--- src/rtl/uart_pkg.sv ---
// Shared UART receiver types and default configuration constants.
package uart_pkg;

  localparam int unsigned DEF_DATA_BITS  = 8;
  localparam int unsigned DEF_OVERSAMPLE = 16;

  typedef enum logic [2:0] {
    IDLE,
    START,
    DATA,
    PARITY,
    STOP,
    WAIT_IDLE
  } rx_state_e;

endpackage

--- src/rtl/uart_rx_sync.sv ---
// Two-flop synchronizer for an asynchronous single-bit input.
module uart_rx_sync #(
  parameter logic RST_VAL = 1'b1
) (
  input  logic clk,
  input  logic rst_n,
  input  logic d,
  output logic q
);

  logic meta;

  always_ff @(posedge clk or negedge rst_n) begin
    if (!rst_n) begin
      meta <= RST_VAL;
      q    <= RST_VAL;
    end else begin
      meta <= d;
      q    <= meta;
    end
  end

endmodule

--- src/rtl/uart_rx.sv ---
// Oversampling UART receiver; define UART_RX_PARITY_EN to add an even-parity bit
// after the data bits.
module uart_rx
  import uart_pkg::*;
#(
  parameter int unsigned DATA_BITS  = DEF_DATA_BITS,
  parameter int unsigned OVERSAMPLE = DEF_OVERSAMPLE
) (
  input  logic                 clk,
  input  logic                 rst_n,
  input  logic                 tick,
  input  logic                 rx,
  output logic [DATA_BITS-1:0] data,
  output logic                 valid,
  output logic                 frame_err,
  output logic                 parity_err,
  output logic                 busy
);

  localparam int unsigned TW = $clog2(OVERSAMPLE);
  localparam int unsigned BW = $clog2(DATA_BITS + 1);
  localparam logic [TW-1:0] TICK_LAST = TW'(OVERSAMPLE - 1);
  localparam logic [TW-1:0] TICK_MID  = TW'(OVERSAMPLE / 2 - 1);
  localparam logic [BW-1:0] BIT_LAST  = BW'(DATA_BITS - 1);

  rx_state_e            state;
  logic [TW-1:0]        tick_cnt;
  logic [BW-1:0]        bit_cnt;
  logic [DATA_BITS-1:0] shreg;
  logic                 rx_s;
  logic                 sample;

  uart_rx_sync #(.RST_VAL(1'b1)) u_sync (
    .clk   (clk),
    .rst_n (rst_n),
    .d     (rx),
    .q     (rx_s)
  );

  // Full bit period elapsed: centre of a data/parity/stop bit.
  assign sample = tick && (tick_cnt == TICK_LAST);

`ifdef UART_RX_PARITY_EN
  logic par_bad;
`else
  assign parity_err = 1'b0;
`endif

  always_ff @(posedge clk or negedge rst_n) begin
    if (!rst_n) begin
      state     <= IDLE;
      tick_cnt  <= '0;
      bit_cnt   <= '0;
      shreg     <= '0;
      data      <= '0;
      valid     <= 1'b0;
      frame_err <= 1'b0;
      busy      <= 1'b0;
`ifdef UART_RX_PARITY_EN
      par_bad    <= 1'b0;
      parity_err <= 1'b0;
`endif
    end else begin
      valid     <= 1'b0;
      frame_err <= 1'b0;
`ifdef UART_RX_PARITY_EN
      parity_err <= 1'b0;
`endif
      if (tick && state != IDLE && state != WAIT_IDLE) begin
        tick_cnt <= (tick_cnt == TICK_LAST) ? '0 : TW'(tick_cnt + 1'b1);
      end

      case (state)
        IDLE: begin
          if (!rx_s) begin
            tick_cnt <= '0;
            bit_cnt  <= '0;
            state    <= START;
            busy     <= 1'b1;
`ifdef UART_RX_PARITY_EN
            par_bad  <= 1'b0;
`endif
          end
        end
        // Mid-start-bit check rejects glitches shorter than half a bit.
        START: begin
          if (tick && tick_cnt == TICK_MID) begin
            tick_cnt <= '0;
            if (!rx_s) begin
              state <= DATA;
            end else begin
              state <= IDLE;
              busy  <= 1'b0;
            end
          end
        end
        DATA: begin
          if (sample) begin
            shreg   <= {rx_s, shreg[DATA_BITS-1:1]};
            bit_cnt <= BW'(bit_cnt + 1'b1);
            if (bit_cnt == BIT_LAST) begin
`ifdef UART_RX_PARITY_EN
              state <= PARITY;
`else
              state <= STOP;
`endif
            end
          end
        end
`ifdef UART_RX_PARITY_EN
        PARITY: begin
          if (sample) begin
            par_bad <= (^shreg) ^ rx_s;
            state   <= STOP;
          end
        end
`endif
        STOP: begin
          if (sample) begin
            data <= shreg;
            if (rx_s) begin
              valid <= 1'b1;
`ifdef UART_RX_PARITY_EN
              parity_err <= par_bad;
`endif
              state <= IDLE;
              busy  <= 1'b0;
            end else begin
              frame_err <= 1'b1;
              state     <= WAIT_IDLE;
            end
          end
        end
        // Line held low (break): wait for it to return high before rearming.
        WAIT_IDLE: begin
          if (rx_s) begin
            state <= IDLE;
            busy  <= 1'b0;
          end
        end
        default: begin
          state <= IDLE;
          busy  <= 1'b0;
        end
      endcase
    end
  end

endmodule

--- config.mk ---
export PLATFORM = ihp-sg13g2
export DESIGN_NAME = uart_rx
export DESIGN_NICKNAME = d
export VERILOG_FILES = /design/src/rtl/uart_pkg.sv /design/src/rtl/uart_rx_sync.sv /design/src/rtl/uart_rx.sv
export SDC_FILE = /design/constraint.sdc
export NUM_CORES = 1
export LEC_CHECK = 0
export BUFFER_PORTS_ARGS = -buffer_cell sg13g2_buf_2
export CORE_ASPECT_RATIO = 1.1
export CORE_UTILIZATION = 30
export CTS_BUF_LIST = sg13g2_buf_4
export CTS_CLUSTER_DIAMETER = 120
export DETAILED_ROUTE_END_ITERATION = 6
export PLACE_DENSITY = 0.53
export RECOVER_POWER = 25
export SLEW_MARGIN = 20
export SYNTH_ARGS = -nofsm -noshare
export SYNTH_HDL_FRONTEND = slang
export SYNTH_SLANG_ARGS = --single-unit
--- constraint.sdc ---
create_clock -name clk -period 1.9 [get_ports clk]
set_input_delay 0.095 -clock clk [delete_from_list [all_inputs] [get_ports clk]]
set_output_delay 0.095 -clock clk [all_outputs]
set_load 0.05 [all_outputs]
==> results of run 1 <==
-- critical path, cell delays in order, from the launching register on --
cell and delay, ns:
dfrbpq_1 0.21, and4_1 0.20, and2_2 0.15, and3_1 0.16, buf_1 0.20, mux2_1 0.21
-- worst min path at each step --
| stage | from | to | slack, ns | depth (start not counted) |
|---|---|---|---|---|
| CTS | rst_n | tick_cnt[0] | 0.11 | 1 |
| finish | tick | tick_cnt[0] | 0.14 | 4 |
| global placement | u_sync.meta | u_sync.q | 0.19 | 0 |
| floorplan | rx | u_sync.meta | 0.15 | 1 |
| global route | tick | tick_cnt[0] | 0.13 | 4 |
| detailed placement | u_sync.meta | u_sync.q | 0.19 | 0 |
-- kinds of logic after synthesis --
kind of cell | after synthesis | synth area share (%)
compound gates | 25 | 9.22
mux | 16 | 10.5
flops | 32 | 56.9
simple gates | 43 | 14.7
other cells | 1 | 0.263
xor+xnor | 5 | 2.63
buf+inv | 15 | 5.73
-- synthesized netlist by cell type --
library cell  number
and4_2             1
nor2b_1            6
nand3_1            3
nand4_1            3
buf_8              2
inv_1              5
a21oi_1            5
buf_2              2
xor2_1             5
nand3b_1           3
and4_1             1
buf_4              3
nor2_2             1
buf_1              3
and2_1             4
nand2b_1           3
and2_2             1
o21ai_1           14
or2_1              1
tielo              1
nor3_1             1
mux2_1            16
nor2_1             5
a22oi_1            1
dfrbpq_1          32
and3_1             2
nand2_1            8
a221oi_1           4
a21o_1             1
-- stage by stage --
| stage | setup slack (ns) | power (mW) | util, % | hold slack (ns) |
|---|---|---|---|---|
| floorplan | 0.909 | 1.26 | - | 0.146 |
| global placement | 0.700 | 1.30 | 32.0 | 0.186 |
| detailed placement | 0.656 | 1.31 | 32.0 | 0.186 |
| CTS | 0.646 | 1.64 | 33.7 | 0.109 |
| global route | 0.560 | 1.71 | 33.6 | 0.133 |
| finish | 0.647 | 1.63 | 33.6 | 0.142 |
-- layer usage --
metal	share of wire (%)	global-route usage (%)	wire, microns	up-vias
Metal3	42	5.71	1690	6
Metal5	0	0	0	-
Metal1	-	-	-	558
Metal2	58	9.64	2340	431
Metal4	0.49	0	20	0
-- report_power, final --
group / internal [mW] / switching (mW)
registers: 1.02 / 0.0424
clock network: 0.173 / 0.149
logic: 0.0927 / 0.145
total: 1.29 / 0.337
-- sequential cells by signal (all words and copies together), names as in the netlist --
name	cells
shreg	8
u_sync.meta	1
u_sync.q	1
valid	1
busy	1
state	3
bit_cnt	4
tick_cnt	4
frame_err	1
data	8
-- cell type report --
cell class,instances,area [sq um],area share [%]
Inverter,5,27.2,0.907
Multi-Input combinational cell,89,1020,34.1
Tie cell,1,7.26,0.242
Timing Repair Buffer,29,243,8.11
Clock buffer,9,131,4.36
Sequential cell,32,1570,52.3
==> qor.csv, run 1 <==
metric;value;unit
status;complete, no violations;
cell taking the most area after synthesis;dfrbpq_1;
Die W;126;microns
Seq cells post-synth;32;
vias in the first global route;1039;
Distinct cells, synth;29;
Post-CTS Hold Buffers;1;
Startpoint Class;flop;
io pins;16;
grt total ovfl;0;
non-filler cells, final;165;
Pre-Repair DR Iteration Count;4;
GR Util All Layers;3.71;%
Worst Path Max Fanout;8;
share of cells above drive strength 1;15.2;%
antenna violations before repair;0;
mapped cell area;2760;sq um
Max Slew Vio Count;0;
CP arrival;1.35;ns
Nets;171;
area grow syn2layout;8.82;%
Setup Buffers After CTS;0;
CP Launch Point;tick_cnt[0];
H-Tree Depth;3;
top cells by area, synth;dfrbpq_1, mux2_1, o21ai_1;
post-route ant nets;0;
max cap viols;0;
die area;17100;sq um
final hold violations;0;
root cell of the clock tree;buf_4;
DP Cell Count;155;
FF-to-FF path depth;5;
worst r2r src;tick_cnt[0];
Via-to-Cell Ratio;6.03;
worst-margin pin slew;0.252;ns
Cell Rows;26;
sequential fraction of the synthesis area;56.9;%
reg2reg end;data[1];
crit path to;data[1];
# DRC;0;
most common cell after layout, fill and taps aside;dfrbpq_1;
largest net degree at the start of global routing;9;
clk sink count;32;
Hold WC Path Type;input pin to flop;
slew margin rel.;90.0;%
final HPWL from detailed placement;3.02;mm
CTS clk-pin slew, worst paths;0.04;ns
R2R Setup Slk;0.65;ns
highest clock rate;0.798;GHz
worst vdd ir;0.00403;V
post-route cell area;3000;sq um
clock buffer depth;2;
core area;8920;sq um
Gate Count Post-Synth;137;
pins over their fanout limit;0;
post-layout min period;1.25;ns
P_leak;381;nW
Skew-Pair Late Insertion Delay;0.22;ns
most frequent cells in the layout;dfrbpq_1, mux2_1, buf_1, o21ai_1, buf_2;
routed len/inst;24.5;microns
clock skew;0.00691;ns
DR vias;995;
RSZ-0062 raised after global routing;no;
top cell type's share of synthesized area;56.9;%
Num CTS Buffers;9;
CP Class;flop to flop;
Critical Path RT;2.00;ns
post-CTS sizing;0;
initial detailed-routing violation count;63;
syn nets;141;
number of well taps;0;
Layout fillers;585;
Cell Pwr Density;542;nW/um^2
GPL Wtd Cong;0.447;
PortBufs;14;
die height;136;microns
setup TNS;0;ns
CTS tree;built;
first-pass GRT wire length;6.67;mm
Initial Utilization;30.9;%
# setup viols final;0;
instance area at placement;2850;sq um
Yosys warnings;1;
WL final;4.05;mm
Crit. End Element;flop;
Avg Inst Size Synth;20.1;sq um
fin crit share;65.9;%
n_diodes;0;
Note: power is estimated with default switching activity, not from simulation.
==> inputs of run 2 (changes only) <==
==> constraint.sdc (replaced) <==
create_clock -name clk -period 1.25 [get_ports clk]
set_input_delay 0.0625 -clock clk [delete_from_list [all_inputs] [get_ports clk]]
set_output_delay 0.0625 -clock clk [all_outputs]
set_load 0.05 [all_outputs]
==> run 2 against run 1 <==
  * Clock skew is 0.0024 ns lower
  * Flip-flop and latch count stayed put
  * Routed wire length is 2.4% higher
  * Setup slack worse by 0.53 ns
  * Clock power is 51% higher
  * Highest routed layer unchanged
  * Combinational power is 50% higher
  * Largest cell class unchanged
  * Worst hold slack worse by 0.019 ns
  * Sequential share of layout area is 0.66 points lower
==> qor.csv, run 2 (same netlist as run 1, synthesis figures left out) <==
metric;value;unit
largest net degree at the start of global routing;9;
Max Slew Vio Count;0;
vias in the first global route;1073;
clk sink count;32;
clock buffer depth;2;
DR vias;1044;
Cell Rows;26;
post-layout min period;1.13;ns
max cap viols;0;
CP Class;flop to flop;
Nets;172;
Cell Pwr Density;815;nW/um^2
pre-CTS setup slack;0.115;ns
clock skew;0.00450;ns
Metal4 Use GR;0;%
Skew-Pair Late Insertion Delay;0.22;ns
first-pass GRT wire length;6.78;mm
n_diodes;0;
Initial Utilization;30.9;%
largest registers;data x8, shreg x8;
worst-margin pin slew;0.226;ns
final HPWL from detailed placement;3.12;mm
CP arrival;1.23;ns
antenna violations before repair;0;
Crit. End Element;flop;
routed len/inst;25.0;microns
P_leak;381;nW
GR Util All Layers;3.80;%
area grow syn2layout;10.2;%
pins over their fanout limit;0;
GRT Metal3 Usage;5.87;%
PortBufs;14;
initial detailed-routing violation count;67;
busiest grt layer;Metal2;
Metal2 Track Usage GR;9.84;%
Hold WC Path Type;input pin to flop;
CP bufs+invs;2;
H-Tree Depth;3;
share of cells above drive strength 1;16.9;%
total power;2.48;mW
WL final;4.14;mm
Worst Path Max Fanout;8;
grt total ovfl;0;
CP Cell Sequence;and4_1 > buf_1 > nand4_1 > buf_4 > mux2_1;
status;complete, no violations;
GPL Wtd Cong;0.448;
Via-to-Cell Ratio;6.29;
Die W;126;microns
post-route ant nets;0;
io pins;16;
delay-heaviest family, CP;simple AND/OR/NAND/NOR gates;
highest clock rate;0.885;GHz
Setup Buffers After CTS;0;
PnR worst setup slack;0.120;ns
RSZ-0062 raised after global routing;no;
worst vdd ir;0.00814;V
# setup viols final;0;
final hold violations;0;
fin crit share;90.4;%
CTS tree;built;
Pre-Repair DR Iteration Count;4;
Critical Path RT;1.35;ns
CP max-delay cell;dfrbpq_1;
CTS clk-pin slew, worst paths;0.04;ns
max incr delay on CP;0.21;ns
# DRC;0;
slew margin rel.;91.0;%
Startpoint Class;flop;
Num CTS Buffers;9;
most frequent cells in the layout;dfrbpq_1, mux2_1, o21ai_1, buf_1, buf_2;
number of well taps;0;
setup TNS;0;ns
most common cell after layout, fill and taps aside;dfrbpq_1;
die area;17100;sq um
root cell of the clock tree;buf_4;
core area;8920;sq um
die height;136;microns
==> run 2: final cells by class <==
cell class / count / area (sq um)
clock buffers: 9 / 131
fillers: 578 / 5880
inverters: 5 / 27.2
multi-input cells: 89 / 1030
flip-flops and latches: 32 / 1570
tie cells: 1 / 7.26
repair buffers: 30 / 274
==> run 2: repair_timing <==
item | in CTS | in global routing
resized for setup | 0 | 2
hold endpoints to repair | 1 | 0
setup endpoints to repair | 0 | 7
hold buffers | 1 | 0
==> run 2: tightest hold or removal path: cells and delay by family <==
family | cells | cell delay (ns)
XOR/XNOR | 1 | 0.08
buffers and inverters | 1 | 0.07
AO/OA/AOI/OAI | 1 | 0.06
AND/OR/NAND/NOR | 1 | 0.04
==> run 2: path summary, 6_finish.rpt <==
check | start | to | slack [ns] | depth (start not counted)
max | tick_cnt[0] | shreg[4] | 0.12 | 5
min | tick | tick_cnt[0] | 0.12 | 4
max reg2reg | tick_cnt[0] | shreg[4] | 0.12 | 5
min reg2reg | u_sync.meta | u_sync.q | 0.19 | 0
max in group asynchronous | rst_n | shreg[1] | 0.69 | 3
min in group asynchronous | rst_n | bit_cnt[1] | 0.17 | 1
==> run 2: power by group <==
part           internal [mW]  switching (mW)  total [mW]
clock                  0.262           0.225       0.487
combinational          0.143           0.213       0.356
sequential              1.56          0.0763        1.63
==> run 2: per-layer routing <==
metal   vias up  wire [microns]
Metal1      561               -
Metal2      477            2330
Metal3        6            1780
Metal4        0              34
Metal5        -               0
==> run 2: through the flow <==
| stage | std cells | utilization, % | hold slack, ns | instance area (sq um) |
|---|---|---|---|---|
| floorplan | 137 | - | 0.113 | 2760 |
| global placement | 156 | 32.3 | 0.172 | 2880 |
| detailed placement | 156 | 32.3 | 0.175 | 2880 |
| CTS | 166 | 33.9 | 0.0823 | 3030 |
| global route | 166 | 34.1 | 0.124 | 3040 |
| finish | 166 | 34.1 | 0.124 | 3040 |
==> inputs of run 3 (changes only) <==
--- a/config.mk
+++ b/config.mk
@@ -6,13 +6,15 @@
 export NUM_CORES = 1
 export LEC_CHECK = 0
 export BUFFER_PORTS_ARGS = -buffer_cell sg13g2_buf_2
+export CELL_PAD_IN_SITES_DETAIL_PLACEMENT = 2
+export CELL_PAD_IN_SITES_GLOBAL_PLACEMENT = 2
 export CORE_ASPECT_RATIO = 1.1
 export CORE_UTILIZATION = 30
-export CTS_BUF_LIST = sg13g2_buf_4
 export CTS_CLUSTER_DIAMETER = 120
 export DETAILED_ROUTE_END_ITERATION = 6
-export PLACE_DENSITY = 0.53
+export PLACE_DENSITY = 0.68
 export RECOVER_POWER = 25
+export REMOVE_ABC_BUFFERS = 1
 export SLEW_MARGIN = 20
 export SYNTH_ARGS = -nofsm -noshare
 export SYNTH_HDL_FRONTEND = slang
==> run 3 against run 2 <==
  * First-iteration DRC count is 30% lower
  * Setup slack worse by 0.0082 ns
  * Cell area is 0.12% higher
  * Cell count is 1.2% higher
==> qor.csv, run 3 (same netlist as run 1, synthesis figures left out) <==
metric;value;unit
RSZ-0062 raised after global routing;no;
Skew-Pair Late Insertion Delay;0.22;ns
H-Tree Depth;3;
worst-margin pin slew;0.237;ns
Setup Buffers After CTS;0;
core area;8920;sq um
fin crit share;91.1;%
io pins;16;
GR Util All Layers;4.33;%
clk sink count;32;
clock buffer depth;2;
Startpoint Class;flop;
WL final;4.88;mm
root cell of the clock tree;buf_4;
Hold WC Path Type;input pin to flop;
die area;17100;sq um
most frequent cells in the layout;dfrbpq_1, mux2_1, buf_2, o21ai_1, buf_1;
first-pass GRT wire length;7.77;mm
die height;136;microns
post-layout min period;1.14;ns
Pre-Repair DR Iteration Count;3;
routed wl Metal4;30;microns
CTS tree;built;
initial detailed-routing violation count;47;
CP bufs+invs;1;
PortBufs;14;
Metal2 wire length;2.89;mm
delay-heaviest family, CP;simple AND/OR/NAND/NOR gates;
CP Class;flop to flop;
grt total ovfl;0;
# DRC;0;
setup TNS;0;ns
Cell Pwr Density;825;nW/um^2
vias in the first global route;1172;
pins over their fanout limit;0;
clock skew;0.00303;ns
slew margin rel.;90.5;%
CP max-delay cell;dfrbpq_1;
Max Slew Vio Count;0;
largest registers;data x8, shreg x8;
Via-to-Cell Ratio;6.37;
CP arrival;1.24;ns
Die W;126;microns
Critical Path RT;1.35;ns
antenna violations before repair;0;
final HPWL from detailed placement;3.74;mm
n_diodes;0;
final hold slack;0.108;ns
number of well taps;0;
final hold violations;0;
post-route ant nets;0;
Crit. End Element;flop;
most common cell after layout, fill and taps aside;dfrbpq_1;
CTS clk-pin slew, worst paths;0.04;ns
area grow syn2layout;10.3;%
highest clock rate;0.879;GHz
share of cells above drive strength 1;17.9;%
CP Cell Sequence;and4_1 > and2_2 > and3_1 > buf_4 > mux2_1;
Initial Utilization;30.9;%
DR vias;1070;
largest net degree at the start of global routing;9;
max incr delay on CP;0.21;ns
P_leak;373;nW
Worst Path Max Fanout;8;
routed len/inst;29.1;microns
status;complete, no violations;
Cell Rows;26;
GPL Wtd Cong;0.453;
Num CTS Buffers;9;
Nets;174;
Metal3 WL;1.97;mm
# setup viols final;0;
max cap viols;0;
worst vdd ir;0.00267;V
==> run 3: cell count changes in the layout (fill, tap and decap cells not counted) <==
cell,delta
buf_2,+3
buf_8,-1
==> run 3: worst min-delay path, stage by stage <==
cell and delay (ns):
buf_2 0.07, o21ai_1 0.05, xor2_1 0.08, nor2_1 0.04
==> run 3: what timing repair did <==
| action | 4_1_cts | 5_1_grt |
|---|---|---|
| hold buffers | 1 | 0 |
| resized for setup | 0 | 3 |
| endpoints found under the setup margin | 0 | 14 |
| hold endpoints to repair | 1 | 0 |
==> run 3: power breakdown <==
group	switching [mW]	internal (mW)
logic	0.231	0.145
clock network	0.231	0.262
registers	0.0817	1.56
total	0.544	1.96
==> run 3: path summary, 6_finish.rpt <==
path | startpoint | endpoint | slack [ns] | cells after the start
min | tick | tick_cnt[0] | 0.11 | 4
min in group asynchronous | rst_n | bit_cnt[1] | 0.16 | 1
max reg2reg | tick_cnt[0] | data[0] | 0.11 | 5
max in group asynchronous | rst_n | tick_cnt[2] | 0.68 | 3
max | tick_cnt[0] | data[0] | 0.11 | 5
min reg2reg | u_sync.meta | u_sync.q | 0.20 | 0
==> run 3: cell type report <==
cell class              count  area [sq um]
tie cells                   1          7.26
repair buffers             32           278
multi-input cells          89          1030
fillers                   615          5880
clock buffers               9           131
flip-flops and latches     32          1570
inverters                   5          27.2
==> run 3: layer usage <==
layer | share of wire [%] | up-vias | GRT usage, %
Metal1 | - | 565 | -
Metal2 | 59 | 497 | 12.2
Metal3 | 40 | 8 | 5.94
Metal4 | 0.61 | 0 | 0.0567
Metal5 | 0 | - | 0
==> run 3: metrics by stage <==
stage	area, sq um	total power [mW]	std cells	setup slack (ns)	utilization (%)
3_5_place_dp	2880	2.03	158	0.0840	32.3
5_1_grt	3040	2.63	168	0.0136	34.1
6_report	3040	2.51	168	0.112	34.1
2_1_floorplan	2630	1.88	127	0.0230	-
3_3_place_gp	2880	1.99	158	0.110	32.3
4_1_cts	3030	2.53	168	0.0555	34.0
